<file path="src/rtl/session_timeout_ctrl_pkg.sv">
// Shared types and widths for the session timeout controller.
package session_pkg;

    localparam int ID_W    = 5;
    localparam int SECS_W  = 8;
    localparam int USAGE_W = 8;

    typedef enum logic [2:0] {
        IDLE     = 3'd0,
        RUN      = 3'd1,
        WARN     = 3'd2,
        EXPIRE   = 3'd3,
        WAIT_OUT = 3'd4
    } sessionState_e;

    function automatic logic [USAGE_W-1:0] satInc(input logic [USAGE_W-1:0] value);
        return (value == '1) ? value : value + 1'b1;
    endfunction

endpackage

</file>
<file path="src/rtl/session_timeout_ctrl_if.sv">
// Auth-stage / game-controller signal bundle for the session timeout controller.
interface session_timeout_ctrl_if;
    import session_pkg::*;

    logic                LogIn;
    logic [ID_W-1:0]     InternalID;
    logic                Activity;
    logic                Quit;
    logic                GCLogOut;
    logic [ID_W-1:0]     SessionID;
    logic [SECS_W-1:0]   SecsLeft;
    logic                Warn;
    logic                Active;
    logic [USAGE_W-1:0]  UsageCount;

    modport master (
        output LogIn, InternalID, Activity, Quit,
        input  GCLogOut, SessionID, SecsLeft, Warn, Active, UsageCount
    );

    modport slave (
        input  LogIn, InternalID, Activity, Quit,
        output GCLogOut, SessionID, SecsLeft, Warn, Active, UsageCount
    );

endinterface

</file>
<file path="src/rtl/session_timeout_ctrl_tick_prescaler.sv">
// Divides clk down to a one-cycle tick every TICK_DIV enabled cycles.
module tick_prescaler #(
    parameter int TICK_DIV = 50_000_000
) (
    input  logic clk,
    input  logic rst,
    input  logic enable,
    input  logic clear,
    output logic tick
);
    localparam int CNT_W = $clog2(TICK_DIV);
    localparam logic [CNT_W-1:0] LAST = CNT_W'(TICK_DIV - 1);

    logic [CNT_W-1:0] count;

    assign tick = enable && (count == LAST);

    // NOTE: sequential state uses non-blocking assignments so every flop samples pre-edge values.
    always_ff @(posedge clk or negedge rst) begin
        if (!rst) begin
            count <= '0;
        end else if (clear) begin
            count <= '0;
        end else if (enable) begin
            count <= tick ? '0 : count + 1'b1;
        end
    end

endmodule

</file>
<file path="src/rtl/session_timeout_ctrl.sv">
// Per-session inactivity timer issuing GCLogOut to the auth stage.
// Optional per-ID login counter enabled by defining SESSION_USAGE_EN.
module session_timeout_ctrl
    import session_pkg::*;
#(
    parameter int TICK_DIV    = 50_000_000,
    parameter int SESSION_SEC = 60,
    parameter int WARN_SEC    = 10
) (
    input  logic                  clk,
    input  logic                  rst,
    session_timeout_ctrl_if.slave sess
);
    localparam logic [SECS_W-1:0] SESSION_SECS = SECS_W'(SESSION_SEC);
    localparam logic [SECS_W-1:0] WARN_SECS    = SECS_W'(WARN_SEC);

    sessionState_e     state, nextState;
    logic [SECS_W-1:0] secsLeft, secsNext, secsDec;
    logic [ID_W-1:0]   sessionId;
    logic              running, tick, prescalerClear, startSession;

    assign running = (state == RUN) || (state == WARN);

    tick_prescaler #(.TICK_DIV(TICK_DIV)) prescaler (
        .clk    (clk),
        .rst    (rst),
        .enable (running),
        .clear  (prescalerClear),
        .tick   (tick)
    );

    // NOTE: every signal gets a default before the case so no path can infer a latch.
    always_comb begin
        nextState      = state;
        secsNext       = secsLeft;
        secsDec        = (secsLeft == '0) ? '0 : secsLeft - 1'b1;
        prescalerClear = !running;
        startSession   = 1'b0;
        unique case (state)
            IDLE: begin
                if (sess.LogIn) begin
                    nextState    = RUN;
                    secsNext     = SESSION_SECS;
                    startSession = 1'b1;
                end
            end
            RUN, WARN: begin
                // External logout outranks quit and expiry: auth already knows.
                if (!sess.LogIn) begin
                    nextState = IDLE;
                    secsNext  = '0;
                end else if (sess.Quit) begin
                    nextState = EXPIRE;
                end else if (sess.Activity) begin
                    nextState      = RUN;
                    secsNext       = SESSION_SECS;
                    prescalerClear = 1'b1;
                end else if (tick) begin
                    secsNext = secsDec;
                    if (secsDec == '0) begin
                        nextState = EXPIRE;
                    end else if (secsDec <= WARN_SECS) begin
                        nextState = WARN;
                    end
                end
            end
            EXPIRE:   nextState = WAIT_OUT;
            WAIT_OUT: if (!sess.LogIn) nextState = IDLE;
            default:  nextState = IDLE;
        endcase
    end

    always_ff @(posedge clk or negedge rst) begin
        if (!rst) begin
            state     <= IDLE;
            secsLeft  <= '0;
            sessionId <= '0;
        end else begin
            state    <= nextState;
            secsLeft <= secsNext;
            if (startSession) sessionId <= sess.InternalID;
        end
    end

    assign sess.GCLogOut  = (state == EXPIRE);
    assign sess.Active    = running;
    assign sess.Warn      = (state == WARN);
    assign sess.SessionID = sessionId;
    assign sess.SecsLeft  = secsLeft;

`ifdef SESSION_USAGE_EN
    logic [USAGE_W-1:0] usageTable [1 << ID_W];
    logic [USAGE_W-1:0] usageCount;

    // NOTE: the table is small and must read as zero after reset, so it is built from resettable flops.
    always_ff @(posedge clk or negedge rst) begin
        if (!rst) begin
            for (int i = 0; i < (1 << ID_W); i++) usageTable[i] <= '0;
            usageCount <= '0;
        end else if (startSession) begin
            usageTable[sess.InternalID] <= satInc(usageTable[sess.InternalID]);
            usageCount                  <= satInc(usageTable[sess.InternalID]);
        end else begin
            usageCount <= usageTable[sessionId];
        end
    end

    assign sess.UsageCount = usageCount;
`else
    assign sess.UsageCount = '0;
`endif

endmodule

</file>
<file path="src/flat_wrapper.sv">
// flat-port wrapper written by rule: the top's interface ports become plain ports
module session_timeout_ctrl_flat import session_pkg::*;
#(
    parameter int TICK_DIV    = 50_000_000,
    parameter int SESSION_SEC = 60,
    parameter int WARN_SEC    = 10
)
  (clk, rst, sess_LogIn, sess_InternalID, sess_Activity, sess_Quit, sess_GCLogOut, sess_SessionID, sess_SecsLeft, sess_Warn, sess_Active, sess_UsageCount);
  session_timeout_ctrl_if sess_i ();
  input  logic clk;
  input  logic rst;
  input wire logic [$bits(sess_i.LogIn)-1:0] sess_LogIn;
  input wire logic [$bits(sess_i.InternalID)-1:0] sess_InternalID;
  input wire logic [$bits(sess_i.Activity)-1:0] sess_Activity;
  input wire logic [$bits(sess_i.Quit)-1:0] sess_Quit;
  output wire logic [$bits(sess_i.GCLogOut)-1:0] sess_GCLogOut;
  output wire logic [$bits(sess_i.SessionID)-1:0] sess_SessionID;
  output wire logic [$bits(sess_i.SecsLeft)-1:0] sess_SecsLeft;
  output wire logic [$bits(sess_i.Warn)-1:0] sess_Warn;
  output wire logic [$bits(sess_i.Active)-1:0] sess_Active;
  output wire logic [$bits(sess_i.UsageCount)-1:0] sess_UsageCount;
  assign sess_i.LogIn = sess_LogIn;
  assign sess_i.InternalID = sess_InternalID;
  assign sess_i.Activity = sess_Activity;
  assign sess_i.Quit = sess_Quit;
  assign sess_GCLogOut = sess_i.GCLogOut;
  assign sess_SessionID = sess_i.SessionID;
  assign sess_SecsLeft = sess_i.SecsLeft;
  assign sess_Warn = sess_i.Warn;
  assign sess_Active = sess_i.Active;
  assign sess_UsageCount = sess_i.UsageCount;
  session_timeout_ctrl #(.TICK_DIV(TICK_DIV), .SESSION_SEC(SESSION_SEC), .WARN_SEC(WARN_SEC)) u_core (.clk(clk), .rst(rst), .sess(sess_i));
endmodule
</file>
<file path="config.mk">
export PLATFORM = ihp-sg13g2
export DESIGN_NAME = session_timeout_ctrl_flat
export DESIGN_NICKNAME = d
export VERILOG_FILES = /design/src/rtl/session_timeout_ctrl_pkg.sv /design/src/rtl/session_timeout_ctrl_if.sv /design/src/rtl/session_timeout_ctrl_tick_prescaler.sv /design/src/rtl/session_timeout_ctrl.sv /design/src/flat_wrapper.sv
export SDC_FILE = /design/constraint.sdc
export NUM_CORES = 1
export LEC_CHECK = 0
export BUFFER_PORTS_ARGS = -buffer_cell sg13g2_buf_2
export CAP_MARGIN = 15
export CELL_PAD_IN_SITES_DETAIL_PLACEMENT = 0
export CELL_PAD_IN_SITES_GLOBAL_PLACEMENT = 1
export CORE_UTILIZATION = 45
export DETAILED_ROUTE_END_ITERATION = 6
export PLACE_DENSITY_LB_ADDON = 0.05
export SYNTH_ARGS = -nofsm -noshare
export SYNTH_HDL_FRONTEND = slang
export SYNTH_SLANG_ARGS = --single-unit
</file>
<file path="constraint.sdc">
create_clock -name clk -period 4.5 [get_ports clk]
set_clock_uncertainty 0.2 [all_clocks]
set_input_delay 0.675 -clock clk [delete_from_list [all_inputs] [get_ports clk]]
set_output_delay 0.675 -clock clk [all_outputs]
set_load 0.005 [all_outputs]
</file>
==> flow_metrics.tcl, run 1 <==
set metrics [dict create \
    status "finished, final reports clean" \
    drc 0 \
    grt_pass1_wl_um 11800 \
    routed_wl_um 7180 \
    synth.yosys.seq_area_share_pct 48.2 \
    place.gp.congestion 0.467 \
    ff2ff_setup_slack_ps 2690 \
    worstPathArrival_ps 1090 \
    cp-start-kind "register" \
    drv_cap 0 \
    synthCells 261 \
    std_cell_rows 25 \
    clk_pin_slew_ps 50 \
    power_density_mw_per_mm2 239 \
    initial_utilization_pct 46.6 \
    port_buffers 25 \
    worst-slew-pin-transition_ps 340 \
    critPathLaunch "u_core.state[1]" \
    p_leak_nw 298 \
    r2r_start "u_core.prescaler.count[0]" \
    stdcell_area_mm2 0.00462 \
    num-nets-final 307 \
    avgSynthCellArea_um2 16.4 \
    antenna_cells 0 \
    synthTopCellsByCount "dfrbpq_1 (42), nor2_1 (36), nor3_1 (16), buf_1 (15), inv_1 (15)" \
    ant_nets 0 \
    multi_input_area_mm2 0.00194 \
    nFillCells 542 \
    postCtsSetupRepairBufs 0 \
    ys_warn_count 1 \
    p_total_w 0.00111 \
    drv_slew 0 \
    rsz0062_at_grt "false" \
    vias 1838 \
    clock_latency_ps 220 \
    fin_crit_sh_pct 43.7 \
    root_buffer "buf_4" \
    hold_viol_final 0 \
    ctsHoldBuffers 0 \
    cts.sinks 42 \
    die_x_um 132 \
    seqCellArea_mm2 0.00206 \
    cts_resized 0 \
    endpoint "sess_Active" \
    dp_hpwl_um 5310 \
    num_tap_cells 0 \
    vias_per_cell 6.11 \
    yosysTopAreaCellShare_pct 48.2 \
    path_max_fanout 8 \
    drv_fanout 0 \
    clockBufferDepth 2 \
    cts_buffers 9 \
    synth_top_flop_cell "dfrbpq_1" \
    max_slew_margin_pct 86.4 \
    placed_cell_area_mm2 0.00446 \
    dieArea_mm2 0.0175 \
    overflow 0 \
    min_period_ps 1970 \
    ys_types 32 \
    r2r_end "u_core.prescaler.count[20]" \
    dr.pass1.iters 4 \
    drt_iter0_drc 135 \
    htreeDepth 3 \
    layout-drive-gt1-share_pct 12.3 \
    antenna_found_initial 0 \
    fmax_mhz 508 \
    fp.dieH_um 132 \
    setup-violations-final 0 \
    synthTopCellsByArea "dfrbpq_1 (48%), nor2_1 (6.1%), xnor2_1 (4.8%)" \
    wl_per_cell_um 23.9 \
    synthMostInstantiatedCell "dfrbpq_1" \
    end_kind "output port" \
    reg2reg_depth 6 \
    hp-class "reg2reg" \
    grt_usage_pct 5.95 \
    cts_tree "done" \
    required_ps 3620 \
    grt_pass1_vias 1920 \
    core-area_mm2 0.00916 \
    areaGrowthSynthToFinish_pct 8.33 \
    peakVddDrop_mv 1.70 \
    syn-cell-area_mm2 0.00427 \
    crit_type "reg2out" \
    setup_tns_ps 0 \
    yosysTopAreaCell "dfrbpq_1" \
    grt_max_degree 9 \
    ios 34 \
    ys_ff_latch 42 \
]
==> state kept, by name, summed over array words and instances, names as in the netlist <==
signal and cells:
u_core.prescaler.count 26, u_core.sess.SecsLeft 8, u_core.sess.SessionID 5, u_core.state 3
==> cell type report <==
type                            count  area share [%]
Timing Repair Buffer               38            6.94
Multi-Input combinational cell    183            42.0
Clock inverter                      6           0.706
Tie cell                            8            1.26
Sequential cell                    42            44.5
Inverter                           15            1.77
Clock buffer                        9            2.82
==> metrics by stage <==
step / hold WS (ps) / utilization, % / worst slack, ps / std cells
2_1_floorplan: 84.2 / - / 2710 / 268
3_3_place_gp: 108 / 48.7 / 2530 / 286
3_5_place_dp: 110 / 48.7 / 2500 / 286
4_1_cts: 126 / 50.5 / 2530 / 301
5_1_grt: 138 / 50.5 / 2420 / 301
6_report: 121 / 50.5 / 2530 / 301
==> per-layer routing <==
layer	global-route usage, %	routed length [um]	up-vias
Metal1	-	-	991
Metal2	15.3	3860	827
Metal3	9.20	3200	18
Metal4	0	97	2
Metal5	0	17	-
==> worst min-delay path by stage <==
stage	slack, ps	start	endpoint	depth (start not counted)
6_report	120	u_core.sess.SessionID[0]	u_core.sess.SessionID[0]	1
2_1_floorplan	80	u_core.sess.SecsLeft[7]	u_core.sess.SecsLeft[7]	2
3_5_place_dp	110	u_core.sess.SessionID[2]	u_core.sess.SessionID[2]	1
3_3_place_gp	110	u_core.sess.SessionID[4]	u_core.sess.SessionID[4]	1
5_1_grt	140	u_core.sess.SessionID[3]	u_core.sess.SessionID[3]	1
4_1_cts	130	u_core.sess.SessionID[4]	u_core.sess.SessionID[4]	1
==> report_power, final <==
part | switching (W) | internal (W)
logic | 0.000172 | 0.000133
clock network | 0.0000869 | 0.0000775
registers | 0.0000434 | 0.000593
total | 0.000302 | 0.000804
==> cell families (layout without fill, tap and decap cells) <==
| group | count (synthesis) | count (layout) | share of synthesized area (%) |
|---|---|---|---|
| AOI/OAI and AO/OA | 32 | 32 | 7.95 |
| other | 1 | 8 | 0.170 |
| xor gates and xnor gates | 25 | 25 | 8.50 |
| DFF | 42 | 42 | 48.2 |
| muxes | 7 | 7 | 2.97 |
| buffers and inverters | 35 | 68 | 6.12 |
| and+or+nand+nor | 119 | 119 | 26.1 |
==> layout by cell type, fill, tap and decap left out, types with 3 or more instances in the layout <==
| cell | n |
|---|---|
| dfrbpq_1 | 42 |
| nor2_1 | 36 |
| buf_2 | 25 |
| inv_1 | 21 |
| nor3_1 | 16 |
| xnor2_1 | 14 |
| o21ai_1 | 13 |
| buf_1 | 13 |
| nand2_1 | 11 |
| xor2_1 | 11 |
| nand4_1 | 10 |
| nor4_1 | 10 |
| a21o_1 | 9 |
| buf_4 | 9 |
| tielo | 8 |
| a21oi_1 | 7 |
| mux2_1 | 7 |
| or2_1 | 5 |
| nand2b_1 | 5 |
| nand3_1 | 5 |
| nor2b_1 | 4 |
| or4_1 | 4 |
| and4_1 | 3 |
| a221oi_1 | 3 |
==> critical path, cell delays in order (launching register included) <==
cell and delay, ps:
dfrbpq_1 280, xnor2_1 220, or2_1 200, inv_1 90, buf_2 90
Note: power is estimated with default switching activity, not from simulation.
==> run 2: changes to the inputs <==
--- a/config.mk
+++ b/config.mk
@@ -5,11 +5,12 @@
 export SDC_FILE = /design/constraint.sdc
 export NUM_CORES = 1
 export LEC_CHECK = 0
+export ABC_AREA = 1
 export BUFFER_PORTS_ARGS = -buffer_cell sg13g2_buf_2
 export CAP_MARGIN = 15
 export CELL_PAD_IN_SITES_DETAIL_PLACEMENT = 0
 export CELL_PAD_IN_SITES_GLOBAL_PLACEMENT = 1
-export CORE_UTILIZATION = 45
+export CORE_UTILIZATION = 40
 export DETAILED_ROUTE_END_ITERATION = 6
 export PLACE_DENSITY_LB_ADDON = 0.05
 export SYNTH_ARGS = -nofsm -noshare
==> constraint.sdc (replaced) <==
create_clock -name clk -period 1.6 [get_ports clk]
set_clock_uncertainty 0.2 [all_clocks]
set_input_delay 0.24 -clock clk [delete_from_list [all_inputs] [get_ports clk]]
set_output_delay 0.24 -clock clk [all_outputs]
set_load 0.005 [all_outputs]
==> flow_metrics.tcl, run 2 <==
set metrics [dict create \
    layout-drive-gt1-share_pct 20.4 \
    syn-cell-area_mm2 0.00390 \
    num_tap_cells 0 \
    core-area_mm2 0.00930 \
    ys_ff_latch 42 \
    std_cell_rows 25 \
    peakVddDrop_mv 5.08 \
    fp.dieH_um 134 \
    violations "negative setup slack" \
    hp-class "in2async" \
    htreeDepth 3 \
    p_sw_w 0.000886 \
    drv_fanout 0 \
    ios 34 \
    utilization_pct 52.9 \
    largest_reg_flops 26 \
    crit_type "reg2reg" \
    dr.pass1.iters 4 \
    port_buffers 25 \
    yosys-mux-area-fraction_pct 2.33 \
    antenna_found_initial 0 \
    cts_tree "done" \
    setup_tns_ps -524 \
    placed_cell_area_mm2 0.00452 \
    pwr-share-clk_pct 14.4 \
    dieArea_mm2 0.0179 \
    intPower_w 0.00233 \
    clockBufferDepth 2 \
    status "complete, but fails checks" \
    synth_comb_area_leader "simple AND/OR/NAND/NOR gates" \
    antenna_cells 0 \
    r2r_start "u_core.prescaler.count[1]" \
    cts.sinks 42 \
    yosysTopAreaCellShare_pct 52.8 \
    place.gp.congestion 0.485 \
    seqPwrFrac_pct 54.7 \
    avgSynthCellArea_um2 15.1 \
    ys_warn_count 1 \
    r2r_end "u_core.prescaler.count[19]" \
    metal4_length_um 33 \
    rsz0062_at_grt "true" \
    path_max_fanout 4 \
    synth-xor-area-share_pct 1.49 \
    areaGrowthSynthToFinish_pct 26.3 \
    synthTopCellsByArea "dfrbpq_1 (53%), nor2_1 (7.4%), nor3_1 (5.8%)" \
    drt_iter0_drc 72 \
    reg2reg_depth 12 \
    dp_hpwl_um 5460 \
    synth.yosys.seq_area_share_pct 52.8 \
    layout_common_cells "buf_1 (54), inv_1 (40), dfrbpq_1 (40)" \
    grt_pass1_wl_um 11700 \
    grt_usage_pct 5.86 \
    cts_buffers 9 \
    synth_top_flop_cell "dfrbpq_1" \
    routed_wl_um 6970 \
    cp-start-kind "register" \
    num-nets-final 368 \
    die_x_um 134 \
    grt_pass1_vias 2018 \
    initial_utilization_pct 41.9 \
    overflow 0 \
    dp_cells 334 \
    root_buffer "buf_4" \
    layout_commonest_cell "buf_1" \
    ys_types 25 \
    worstPathArrival_ps 1600 \
    end_kind "register" \
    drv_slew 0 \
    wl_metal2_um 3900 \
    top_register "u_core.prescaler.count" \
    grt_max_degree 9 \
    clk_pin_slew_ps 50 \
    worst-slew-pin-transition_ps 276 \
    power_density_mw_per_mm2 655 \
    setup-violations-final 8 \
    drv_cap 0 \
    layout.cells.non_filler 362 \
    p_leak_nw 290 \
    drc 0 \
    ant_nets 0 \
    synthCells 258 \
    setup_ws_ps -95.8 \
    synthTopCellsByCount "dfrbpq_1 (42), nor2_1 (40), inv_1 (36), nor3_1 (25), nand2_1 (23)" \
    synth_compound_area_share_pct 6.42 \
    stdcell_area_mm2 0.00492 \
    yosys.area_share.simple_pct 29.7 \
    p_comb_share_pct 30.9 \
    min_period_ps 1700 \
    required_ps 1500 \
    synthMostInstantiatedCell "dfrbpq_1" \
    maxUsedRoutingLayer "Metal4" \
    vias 1891 \
    max_slew_margin_pct 89.0 \
    switching_share_pct 27.5 \
    fin_hold_ws_ps 43.2 \
    yosysTopAreaCell "dfrbpq_1" \
    clock_latency_ps 230 \
    fin_crit_sh_pct 106 \
    wl_metal3_um 3040 \
    wl_per_cell_um 19.3 \
    hold_viol_final 0 \
    fmax_mhz 590 \
    vias_per_cell 5.22 \
    ff2ff_setup_slack_ps -100 \
]
[run 2: cell count changes in the layout (fill, tap and decap cells not counted), sizes merged, moves of 7 or more]
cell,before,now
buf,47,97
xor2,11,1
nand3,5,16
a21o,9,1
xnor2,14,3
nor4,11,3
inv,21,42
nor3,17,30
nand2,11,26
nand4,10,3
[run 2: through the flow]
step / setup slack, ps / total power, W
2_1_floorplan: -270 / 0.00233
6_report: -95.8 / 0.00322
3_5_place_dp: -101 / 0.00275
5_1_grt: -247 / 0.00344
3_3_place_gp: -39.5 / 0.00275
4_1_cts: -94.3 / 0.00324
[run 2: layer usage]
| metal | track usage, % | vias up |
|---|---|---|
| Metal4 | 0 | 0 |
| Metal2 | 14.5 | 817 |
| Metal5 | 0 | - |
| Metal3 | 9.49 | 11 |
| Metal1 | - | 1063 |
[run 2: final cells by class]
class,count,area (um^2)
multi-input cells,168,1630
clock buffers,9,131
inverters,36,200
repair buffers,93,807
clock inverters,6,32.7
tie cells,8,58.1
fillers,561,4380
flip-flops and latches,42,2060
[run 2: worst max-delay path by stage]
stage	slack, ps	from	endpoint
floorplan	-270	u_core.prescaler.count[1]	u_core.prescaler.count[25]
CTS	-90	u_core.prescaler.count[1]	u_core.prescaler.count[25]
finish	-100	u_core.prescaler.count[1]	u_core.prescaler.count[19]
global route	-250	u_core.prescaler.count[1]	u_core.prescaler.count[19]
detailed placement	-100	u_core.prescaler.count[1]	u_core.prescaler.count[25]
global placement	-40	u_core.prescaler.count[1]	u_core.prescaler.count[25]
[run 2: worst max-delay path, stage by stage, from the launching register on]
cell      delay (ps)
dfrbpq_2         190
nand2_2           60
nor3_2            90
nand4_1          150
nor3_2           110
nand3_1          120
nor3_2           100
nand3_1           90
buf_4            110
nor3_2           140
buf_2            120
nor2_2            30
nor3_2            60
[run 2: logic make-up after synthesis]
logic type	Yosys count
AOI/OAI and AO/OA	27
xor gates and xnor gates	4
buffers and inverters	47
DFF	42
muxes	5
other	1
and+or+nand+nor	132
[run 2: timing repair]
action,CTS,global route
setup buffers,7,4
gates resized for setup,7,15
gates cloned,0,0
hold buffers,5,0
pin swaps,5,12
endpoints found under the hold margin,5,0
endpoints found under the setup margin,14,27
[run 2: power by group through the flow]
stage	logic [W]	clock network (W)	registers, W
floorplan	0.000542	0	0.00179
global placement	0.000967	0	0.00178
detailed placement	0.000968	0	0.00178
CTS	0.000989	0.000487	0.00176
global route	0.00114	0.000529	0.00177
finish	0.000996	0.000463	0.00176
